[src/rtl/negedge_rx_skid_if.sv]
// Valid/ready handshake bundle between the negedge launch stage, the posedge
// receive skid buffer and the downstream divider pipeline stage.
interface negedge_rx_skid_if #(
    parameter int WIDTH = 2
);
    logic             in_valid;
    logic [WIDTH-1:0] In;
    logic             in_ready;
    logic             out_valid;
    logic [WIDTH-1:0] Out;
    logic             out_ready;

    // Producer/consumer side (drives words in, accepts words out)
    modport master (
        output in_valid,
        output In,
        input  in_ready,
        input  out_valid,
        input  Out,
        output out_ready
    );

    // Buffer side
    modport slave (
        input  in_valid,
        input  In,
        output in_ready,
        output out_valid,
        output Out,
        input  out_ready
    );
endinterface

[src/rtl/negedge_rx_skid.sv]
// Posedge receive stage: captures words launched on the negedge into a
// 2-entry head/skid buffer and forwards them in order over valid/ready.
module negedge_rx_skid #(
    parameter int WIDTH = 2
) (
    input  logic                   clk,
    input  logic                   rst_n,
    input  logic                   flush,
    negedge_rx_skid_if.slave       bus,
    output logic [1:0]             count,
    output logic                   overflow
);

    typedef enum logic [1:0] {
        EMPTY = 2'd0,
        ONE   = 2'd1,
        FULL  = 2'd2
    } state_t;

    state_t           state_reg;
    state_t           state_next;
    logic [WIDTH-1:0] head_reg;
    logic [WIDTH-1:0] head_next;
    logic [WIDTH-1:0] skid_reg;
    logic [WIDTH-1:0] skid_next;
    logic             overflow_reg;
    logic             overflow_next;

    logic             in_ready_int;
    logic             out_valid_int;
    logic             push;
    logic             pop;

    assign push = bus.in_valid & in_ready_int;
    assign pop  = out_valid_int & bus.out_ready;

    // State register
    always_ff @(posedge clk or negedge rst_n) begin
        if (!rst_n) begin
            state_reg <= EMPTY;
        end else begin
            state_reg <= state_next;
        end
    end

    // Next-state logic; flush wins over any push or pop
    always_comb begin
        state_next = state_reg;
        if (flush) begin
            state_next = EMPTY;
        end else begin
            unique case (state_reg)
                EMPTY: if (push) state_next = ONE;
                ONE: begin
                    if (push && !pop)      state_next = FULL;
                    else if (pop && !push) state_next = EMPTY;
                end
                FULL:  if (pop) state_next = ONE;
                default: state_next = EMPTY;
            endcase
        end
    end

    // Data path: head always holds the oldest word, skid the younger one
    always_comb begin
        head_next = head_reg;
        skid_next = skid_reg;
        if (!flush) begin
            unique case (state_reg)
                EMPTY: if (push) head_next = bus.In;
                ONE: begin
                    if (push && pop)  head_next = bus.In;
                    else if (push)    skid_next = bus.In;
                end
                FULL:  if (pop) head_next = skid_reg;
                default: ;
            endcase
        end
    end

    // An offered word while full is dropped and remembered until flush/reset
    always_comb begin
        overflow_next = overflow_reg;
        if (flush) begin
            overflow_next = 1'b0;
        end else if (bus.in_valid && !in_ready_int) begin
            overflow_next = 1'b1;
        end
    end

    always_ff @(posedge clk or negedge rst_n) begin
        if (!rst_n) begin
            head_reg     <= '0;
            skid_reg     <= '0;
            overflow_reg <= 1'b0;
        end else begin
            head_reg     <= head_next;
            skid_reg     <= skid_next;
            overflow_reg <= overflow_next;
        end
    end

    // Outputs decoded from state only; Out is gated so stale data never leaks
    always_comb begin
        in_ready_int  = 1'b1;
        out_valid_int = 1'b0;
        count         = 2'd0;
        unique case (state_reg)
            EMPTY: begin
                in_ready_int  = 1'b1;
                out_valid_int = 1'b0;
                count         = 2'd0;
            end
            ONE: begin
                in_ready_int  = 1'b1;
                out_valid_int = 1'b1;
                count         = 2'd1;
            end
            FULL: begin
                in_ready_int  = 1'b0;
                out_valid_int = 1'b1;
                count         = 2'd2;
            end
            default: begin
                in_ready_int  = 1'b1;
                out_valid_int = 1'b0;
                count         = 2'd0;
            end
        endcase
    end

    assign bus.in_ready  = in_ready_int;
    assign bus.out_valid = out_valid_int;
    assign bus.Out       = out_valid_int ? head_reg : '0;
    assign overflow      = overflow_reg;

endmodule

[src/flat_wrapper.sv]
// flat-port wrapper written by rule: the top's interface ports become plain ports
module negedge_rx_skid_flat 
#(
    parameter int WIDTH = 2
)
  (clk, rst_n, flush, count, overflow, bus_in_valid, bus_In, bus_in_ready, bus_out_valid, bus_Out, bus_out_ready);
  negedge_rx_skid_if #(.WIDTH(WIDTH)) bus_i ();
  input  logic clk;
  input  logic rst_n;
  input  logic flush;
  output logic [1:0] count;
  output logic overflow;
  input wire logic [$bits(bus_i.in_valid)-1:0] bus_in_valid;
  input wire logic [$bits(bus_i.In)-1:0] bus_In;
  output wire logic [$bits(bus_i.in_ready)-1:0] bus_in_ready;
  output wire logic [$bits(bus_i.out_valid)-1:0] bus_out_valid;
  output wire logic [$bits(bus_i.Out)-1:0] bus_Out;
  input wire logic [$bits(bus_i.out_ready)-1:0] bus_out_ready;
  assign bus_i.in_valid = bus_in_valid;
  assign bus_i.In = bus_In;
  assign bus_in_ready = bus_i.in_ready;
  assign bus_out_valid = bus_i.out_valid;
  assign bus_Out = bus_i.Out;
  assign bus_i.out_ready = bus_out_ready;
  negedge_rx_skid #(.WIDTH(WIDTH)) u_core (.clk(clk), .rst_n(rst_n), .flush(flush), .bus(bus_i), .count(count), .overflow(overflow));
endmodule
[config.mk]
export PLATFORM = asap7
export DESIGN_NAME = negedge_rx_skid_flat
export DESIGN_NICKNAME = d
export VERILOG_FILES = /design/src/rtl/negedge_rx_skid_if.sv /design/src/rtl/negedge_rx_skid.sv /design/src/flat_wrapper.sv
export SDC_FILE = /design/constraint.sdc
export NUM_CORES = 1
export LEC_CHECK = 0
export BUFFER_PORTS_ARGS = -buffer_cell BUFx4_ASAP7_75t_R
export CAP_MARGIN = 20
export CORE_AREA = 1 1 5.1 5.3
export CORNER = WC
export DETAILED_ROUTE_END_ITERATION = 8
export DIE_AREA = 0 0 6.1 6.3
export PLACE_DENSITY = 0.68
export SYNTH_ARGS = -nofsm -noshare
export SYNTH_HDL_FRONTEND = slang
export SYNTH_SLANG_ARGS = --single-unit
[constraint.sdc]
# times in ps, capacitances in fF
create_clock -name clk -period 320 [get_ports clk]
set_input_delay 32 -clock clk [delete_from_list [all_inputs] [get_ports clk]]
set_output_delay 32 -clock clk [all_outputs]
set_load 0.5 [all_outputs]
==> impl_metrics.toml, run 1 <==
[critical_path]
critPathArrivalTime_ps = 365
crit_family = "flip-flops"
path_buf_inv = 2
start_kind = "flip-flop"
timing.rr.end = "u_core.state_reg[0]"
crit_slowest_cell = "DFFASRHQNx1"
rrSetupSlack_ps = -12
rr_worst_depth = 6
crit_path_frequent_cell = "BUFx2"
r2r-start = "u_core.state_reg[0]"
crit_fanout = 5
critPathRequiredTime_ps = 353
crit_type = "flip-flop to flip-flop"
crit_path_max_incr_delay_ps = 116
cp-end-kind = "flip-flop"
path_cells = "BUFx2, BUFx2, NOR3x1, AO21x1, AO22x1, AND2x2"

[synthesis]
yosys_warnings = 1
synth.most_common_cell = "INVx1"
synthXorXnorAreaFrac_pct = 0
synth_comb_area_leader = "simple AND/OR/NAND/NOR gates"
async_flop_share_pct = 100
yosys-top-cells-count = "8 x INVx1, 7 x DFFASRHQNx1, 5 x NOR2x1, 4 x AO21x1, 4 x OA21x2"
synth_ff_type = "DFFASRHQNx1"
synth_compound_gate_area_share_pct = 25.2
yosys-top-cells-area = "DFFASRHQNx1 39%, AO211x2 6.9%, NOR2x1 6.5%, OA21x2 6.0%, AO21x1 5.2%"
yosys.cell_types.count = 23
synth_top_area_share_pct = 39.1
ys_seq_area_share_pct = 39.1
synth_fa_ha_area_share_pct = 0
ys_ff_latch = 7
yosys.area.top_type = "DFFASRHQNx1"
synthSimpleGateAreaFrac_pct = 25.4
synth.avg_cell_area_um2 = 0.133
syn_inst = 51
synth_area_um2 = 6.78

[floorplan]
ios = 14
die_w_um = 6.10
start_util_pct = 41.3
core_um2 = 16.4
rows = 15
dieArea_um2 = 38.4
die_h_um = 6.30

[min_path]
hp-start = "bus_In[0]"
holdPathEnd = "u_core.skid_reg[0]"
hold_class = "input port to flip-flop"
whs_path_depth = 2

[global_route]
gr-total-overflow = 0
grt_use_total_pct = 5.17
grt_max_degree = 8
first_global_vias = 549
grt_pass1_wl_um = 237

[place]
gp_congestion = 0.467
port_buffers = 13
place_area_um2 = 9.30
dpl.cell_count = 101
dp.final_hpwl_um = 102

[sta]
grt_setup_unrepaired = "true"
setup_ws_ps = -11.9
setup_viol = 7
drv_slew = 0
worstMarginPinSlew_ps = 71.8
fin_crit_ps = 332
fin_skew_ps = 4.17
hold_ws_ps = 19.5
fmax_mhz = 3010
relSlewSlack_pct = 77.5
fin_crit_sh_pct = 104
hold_violations = 0

[pwr]
ir_worst_vdd_mv = 2.17
power.leakage_nw = 131
p_per_area_mw_per_mm2 = 6620

[cells_and_area]
nNetsFinal = 91
fin_area_um2 = 10.6
antennaDiodeCount = 0
area_delta_synth_final_pct = 57.0
stdcell_count = 113
drive_gt1_share_pct = 53.0

[clocking]
root_buffer = "BUFx2"
cts_buffers = 3
clock_path_buffers = 2
clkTransAtPathRegs_ps = 28
clock-sinks = 7
clock_latency_ps = 58
cts_max_level = 1
tritoncts = "done"

[status]
violations = "negative setup slack"
status = "finished with violations"

[flow_run]
max_cap_viol_count = 0

[route]
viasPerCell = 4.89
first_iter_violations = 1
antenna_left = 0
firstDrtPassIters = 2
drc_errors = 0
drt_wl_total_um = 136
vias = 553
wl_per_cell_um = 1.20
per-stage QoR:
stage / total power, mW / setup TNS, ps / utilization [%] / worst slack, ps
finish: 0.0704 / -47.4 / 64.9 / -11.9
detailed placement: 0.0423 / 0 / 56.7 / 2.89
global route: 0.0727 / -129 / 64.9 / -20.8
global placement: 0.0421 / 0 / 56.7 / 3.84
floorplan: 0.0359 / 0 / - / 13.6
CTS: 0.0700 / -40.6 / 63.4 / -11.2
timing repair:
action                     4_1_cts  5_1_grt
gates resized for setup          5        7
gates cloned                     0        0
hold buffers                     2        0
pin swaps                        2        4
setup buffers                    5        1
hold endpoints to repair         7        0
setup endpoints to repair        6       10
routing by layer:
layer	global-route usage [%]	vias up	wire length [um]
M7	0	-	0
M6	0	0	0
M5	3.70	0	9
M4	2.41	14	12
M3	9.60	31	67
M2	9.84	287	46
M1	-	221	-
kinds of logic (layout without fill, tap and decap cells):
kind of cell           after synthesis  count (layout)
and+or+nand+nor                     17              17
AOI/OAI and AO/OA                   14              14
buffers and inverters               12              38
other                                1               7
DFF                                  7               7
placed cells by master (no fill, tap or decap), types with 2 or more instances in the layout:
cell	instances
BUFx2	12
INVx1	8
BUFx4	8
DFFASRHQNx1	7
TIEHIx1	7
NOR2x1	4
OA21x2	4
AO21x1	4
BUFx6f	4
AND2x2	3
BUFx4f	3
NAND2x1	2
AND3x1	2
AO211x2	2
power breakdown:
| group | leakage [nW] | internal (mW) | switching, mW |
|---|---|---|---|
| Clock | 7.07 | 0.0176 | 0.00901 |
| Sequential | 16.7 | 0.0204 | 0.00226 |
| Combinational | 107 | 0.0123 | 0.00872 |
worst max-delay path by stage:
| stage | to | slack (ps) | from | cells past startpoint |
|---|---|---|---|---|
| floorplan | u_core.skid_reg[0] | 14 | u_core.state_reg[1] | 4 |
| global placement | u_core.skid_reg[1] | 4 | u_core.state_reg[1] | 4 |
| CTS | bus_Out[0] | -11 | u_core.state_reg[1] | 5 |
| detailed placement | u_core.skid_reg[1] | 3 | u_core.state_reg[1] | 4 |
| finish | u_core.state_reg[0] | -12 | u_core.state_reg[0] | 6 |
| global route | bus_Out[1] | -21 | u_core.state_reg[0] | 4 |
cell type report:
type	count	area [um2]
Fill cell	91	5.76
Multi-Input combinational cell	31	3.48
Sequential cell	7	2.65
Timing Repair Buffer	24	2.41
Tap cell	30	0.875
Inverter	10	0.496
Clock buffer	4	0.423
Tie cell	7	0.306
No activity file was read; power rests on OpenSTA's default activity.
==> run 2, diff against run 1 <==
- CELL_PAD_IN_SITES_DETAIL_PLACEMENT: unset -> 0
- CELL_PAD_IN_SITES_GLOBAL_PLACEMENT: unset -> 2
- CORE_AREA: 1 1 5.1 5.3 -> unset
- CORE_UTILIZATION: unset -> 32
- DIE_AREA: 0 0 6.1 6.3 -> unset
- PLACE_DENSITY: 0.68 -> 0.79
==> run 2 against run 1 <==
Against the previous run:
- the run still ends with negative setup slack unresolved
- flip-flop and latch count stayed put
- register-to-register slack better by 5 ps
- setup slack improved by 0.16 ps
- combinational power is 10% higher
- maximum frequency about the same
- sequential power barely moved
- core utilization decreased by 7.8 points
- hold slack better by 3.7 ps
- critical path depth down 2
- clock power is 34% lower
- final area grew 5.1%
- power down 9.5%
- critical endpoint is now bus_Out[1]
==> impl_metrics.toml, run 2 (same netlist as run 1, synthesis figures left out) <==
[pwr]
swShare_pct = 30.4
p_per_area_mw_per_mm2 = 5700
clockPowerShare_pct = 27.6
p_total_mw = 0.0638
ir_worst_vdd_mv = 1.52
comb_power_share_pct = 36.4
pwr-share-seq_pct = 36.0
power.internal_mw = 0.0443
power.leakage_nw = 142
switching_power_mw = 0.0194

[floorplan]
rows = 16
dieArea_um2 = 43.6
ios = 14
die_w_um = 6.60
core_um2 = 19.6
die_h_um = 6.60
start_util_pct = 34.6

[sta]
fin_crit_sh_pct = 104
tns_ps = -51.0
setup_ws_ps = -11.7
relSlewSlack_pct = 73.4
drv_slew = 0
fin_skew_ps = 2.79
fin_crit_ps = 332
grt_setup_unrepaired = "true"
hold_violations = 0
setup_viol = 8
fmax_mhz = 3010
worstMarginPinSlew_ps = 85.2

[flow_run]
max_cap_viol_count = 0

[global_route]
grtUsagem4_pct = 2.35
grt_max_degree = 8
first_global_vias = 575
grt-busiest-layer = "M2"
grt_use_total_pct = 4.92
grt_pass1_wl_um = 255
grtUsagem3_pct = 9.36
gr-total-overflow = 0
grt_util_m2_pct = 9.55

[route]
firstDrtPassIters = 1
drc_errors = 0
vias = 581
wl_per_cell_um = 1.20
wl_m4_um = 12
antenna_left = 0
drt_wl_total_um = 143
detail_route.wirelength.m2_um = 52
wl_m3_um = 70
viasPerCell = 4.88
first_iter_violations = 0

[critical_path]
start_kind = "flip-flop"
crit_type = "flip-flop to output pin"
crit_fanout = 4
critPathArrivalTime_ps = 300
cp-end-kind = "output pin"
critPathRequiredTime_ps = 288

[cells_and_area]
fillers = 121
final_common_cell = "BUFx2"
antennaDiodeCount = 0
nNetsFinal = 95
drive_gt1_share_pct = 56.3
multiInputGateArea_um2 = 3.60
mostFrequentLayoutCells = "11 x BUFx2, 8 x INVx1, 8 x BUFx4"
final_core_util_pct = 57.1
layout.area.seq_um2 = 2.65
area_delta_synth_final_pct = 64.9

[status]
status = "finished with violations"
violations = "negative setup slack"

[clocking]
clock_path_buffers = 2
clkTransAtPathRegs_ps = 24
cts_buffers = 3
tritoncts = "done"
root_buffer = "BUFx2"
clock_latency_ps = 55
cts_max_level = 1
clock-sinks = 7

[place]
port_buffers = 13
gp_congestion = 0.469
dp.final_hpwl_um = 102

[min_path]
hold_class = "input port to flip-flop"
==> run 2: cell count changes in the layout (fill, tap and decap cells not counted), sizes merged <==
cell  previous run  this run
BUF             28        32
==> run 2: repair_timing <==
action | in CTS | in global routing
endpoints found under the hold margin | 7 | 0
resized for setup | 14 | 6
hold buffers | 2 | 0
endpoints found under the setup margin | 8 | 11
setup buffers | 9 | 0
pin swaps | 4 | 4
==> run 2: path summary, 6_finish.rpt <==
check / slack (ps) / to / cells past startpoint / from
hold / removal: 23 / u_core.skid_reg[1] / 2 / bus_In[1]
setup reg to reg: -7 / u_core.skid_reg[0] / 4 / u_core.state_reg[0]
setup / recovery: -12 / bus_Out[1] / 4 / u_core.state_reg[0]
min in group asynchronous: 27 / u_core.skid_reg[0] / 3 / rst_n
hold reg to reg: 103 / u_core.skid_reg[1] / 2 / u_core.skid_reg[1]
max in group asynchronous: 275 / u_core.overflow / 3 / rst_n
==> run 2: power by group through the flow <==
| stage | clock network [mW] | logic [mW] | registers [mW] |
|---|---|---|---|
| floorplan | 0 | 0.0132 | 0.0227 |
| CTS | 0.0177 | 0.0223 | 0.0229 |
| detailed placement | 0 | 0.0190 | 0.0235 |
| finish | 0.0176 | 0.0232 | 0.0229 |
| global route | 0.0189 | 0.0244 | 0.0232 |
| global placement | 0 | 0.0190 | 0.0236 |
==> run 2: worst max-delay path: stages (launching register included) <==
cell	delay (ps)
DFFASRHQNx1	122
AND2x4	50
NOR2x2	22
NOR2x1	21
BUFx4f	30
==> run 2: layout make-up <==
cell class	instances	area share (%)
multi-input cells	31	32.2
repair buffers	28	25.9
flip-flops and latches	7	23.7
well taps	32	8.34
inverters	10	4.43
tie cells	7	2.74
clock buffers	4	2.61
==> run 2: through the flow <==
stage                     worst slack (ps)  instances  hold slack [ps]  instance area [um2]
final                                -11.7        119             23.1                 11.2
after global routing                 -23.5        119             20.3                 11.2
after CTS                            -10.2        119             23.2                 10.9
after detailed placement              3.73        104             37.3                 9.43
after global placement                7.32        104             37.2                 9.43
after floorplan                       13.6         57             3.75                 7.04
==> run 2: per-layer routing <==
metal / vias to the layer above / part of all wire, %
M1: 229 / -
M2: 318 / 36
M3: 24 / 49
M4: 10 / 8.4
M5: 0 / 5.6
M6: 0 / 0
M7: - / 0
==> run 3, diff against run 2 <==
- BUFFER_PORTS_ARGS: -buffer_cell BUFx4_ASAP7_75t_R -> -buffer_cell BUFx2_ASAP7_75t_R
- RECOVER_POWER: unset -> 25
==> run 3 against run 2 <==
Against the previous run:
- final area fell by 9.3%
- global-route usage down 0.38 points
- hold slack got worse by 10 ps
- sequential share of layout area rose by 2.4 points
- the run still ends with negative setup slack unresolved
==> impl_metrics.toml, run 3 (same netlist as run 1, synthesis figures left out) <==
[status]
status = "finished with violations"
violations = "negative setup slack"

[clocking]
clock-sinks = 7
cts_max_level = 1
clkTransAtPathRegs_ps = 23
tritoncts = "done"
clock_path_buffers = 2
root_buffer = "BUFx2"
clock_latency_ps = 55
cts_buffers = 3

[cells_and_area]
stdcell_count = 114
fillers = 124
drive_gt1_share_pct = 52.4
nNetsFinal = 90
mostFrequentLayoutCells = "20 x BUFx2, 8 x INVx1, 7 x DFFASRHQNx1, 7 x TIEHIx1"
antennaDiodeCount = 0
area_delta_synth_final_pct = 49.7
final_common_cell = "BUFx2"

[route]
wl_per_cell_um = 1.16
detail_route.wirelength.m2_um = 49
wl_m3_um = 60
first_iter_violations = 1
drt_wl_total_um = 132
antenna_left = 0
firstDrtPassIters = 2
wl_m4_um = 11
vias = 539
drc_errors = 0
viasPerCell = 4.73

[place]
dp.final_hpwl_um = 105
gp_congestion = 0.479
port_buffers = 13
place_ws_ps = -3.50
dpl.cell_count = 101

[critical_path]
critPathArrivalTime_ps = 348
crit_path_max_incr_delay_ps = 112
crit_type = "flip-flop to flip-flop"
crit_family = "flip-flops"
r2r-start = "u_core.state_reg[0]"
crit_slowest_cell = "DFFASRHQNx1"
critPathRequiredTime_ps = 346
rrSetupSlack_ps = -2
start_kind = "flip-flop"
cp-end-kind = "flip-flop"
path_cells = "BUFx3, OR4x1, NAND2x1, OA21x2"
rr_worst_depth = 4
crit_fanout = 4
cp_num_cells = 4
timing.rr.end = "u_core.skid_reg[0]"
path_buf_inv = 1

[floorplan]
core_um2 = 19.6
die_w_um = 6.60
ios = 14
die_h_um = 6.60
start_util_pct = 34.6
dieArea_um2 = 43.6
rows = 16

[min_path]
hp-start = "bus_In[1]"
hold_class = "input port to flip-flop"
whs_path_depth = 2
holdPathEnd = "u_core.skid_reg[1]"

[sta]
worstMarginPinSlew_ps = 66.4
drv_slew = 0
relSlewSlack_pct = 79.2
fin_crit_sh_pct = 101
setup_ws_ps = -1.99
fin_crit_ps = 322
grt_setup_unrepaired = "true"
fin_skew_ps = 2.86
setup_viol = 4
fmax_mhz = 3110
hold_violations = 0

[global_route]
gr-total-overflow = 0
grt_use_total_pct = 4.54
grt_max_degree = 8
grt_pass1_wl_um = 233
first_global_vias = 559

[pwr]
ir_worst_vdd_mv = 1.37
p_per_area_mw_per_mm2 = 5900
power.leakage_nw = 114

[flow_run]
max_cap_viol_count = 0
run 3: cell types whose count changed in the layout (fill, tap and decap cells not counted), sizes merged:
cell,change
BUF,-5
run 3: worst max-delay path by stage:
stage | start | end | slack [ps]
5_1_grt | u_core.state_reg[1] | bus_Out[1] | -17
3_5_place_dp | u_core.state_reg[1] | u_core.skid_reg[0] | -3
3_3_place_gp | u_core.state_reg[1] | u_core.skid_reg[0] | -0.4
4_1_cts | u_core.state_reg[1] | bus_Out[1] | -4
2_1_floorplan | u_core.state_reg[1] | u_core.skid_reg[0] | 14
6_report | u_core.state_reg[0] | u_core.skid_reg[0] | -2
run 3: worst reg2reg max path, stage delays in order (launching register included):
cell and delay [ps]:
DFFASRHQNx1 112, BUFx3 48, OR4x1 75, NAND2x1 24
OA21x2 35
run 3: layer usage:
layer  vias up  share of wire [%]  GRT usage (%)
M1         219                  -              -
M2         282                 37           8.30
M3          27                 45           8.38
M4          11                8.3           2.06
M5           0                7.6           3.82
M6           0                  0              0
M7           -                  0              0
run 3: final cells by class:
class                      instances  area (um2)  area share [%]
multi-input combinational         31        3.48            34.3
clock buffer                       4       0.292            2.87
tap                               32       0.933            9.20
timing repair buffer              23        1.98            19.5
tie                                7       0.306            3.02
sequential                         7        2.65            26.1
inverter                          10       0.496            4.89
run 3: repair_timing:
| item | 4_1_cts | 5_1_grt |
|---|---|---|
| setup buffers | 5 | 2 |
| hold buffers | 2 | 0 |
| gates resized for setup | 5 | 6 |
| endpoints found under the setup margin | 8 | 7 |
| pin swaps | 2 | 1 |
| endpoints found under the hold margin | 7 | 0 |
run 3: power by group:
part | leakage (nW) | switching, mW | internal, mW
combinational | 93.2 | 0.00835 | 0.0112
clock | 3.77 | 0.00762 | 0.00978
sequential | 16.7 | 0.00238 | 0.0205
total | 114 | 0.0184 | 0.0414
run 3: per-stage QoR:
step	TNS, ps	instance area, um2	util (%)	hold slack (ps)	total power, mW
after floorplan	0	7.04	-	3.75	0.0359
after global placement	-0.723	8.84	45.1	34.6	0.0403
after detailed placement	-6.38	8.84	45.1	34.9	0.0406
after CTS	-14.4	9.75	49.8	12.5	0.0596
after global routing	-75.4	10.1	51.8	9.71	0.0631
final	-6.18	10.1	51.8	13.1	0.0599
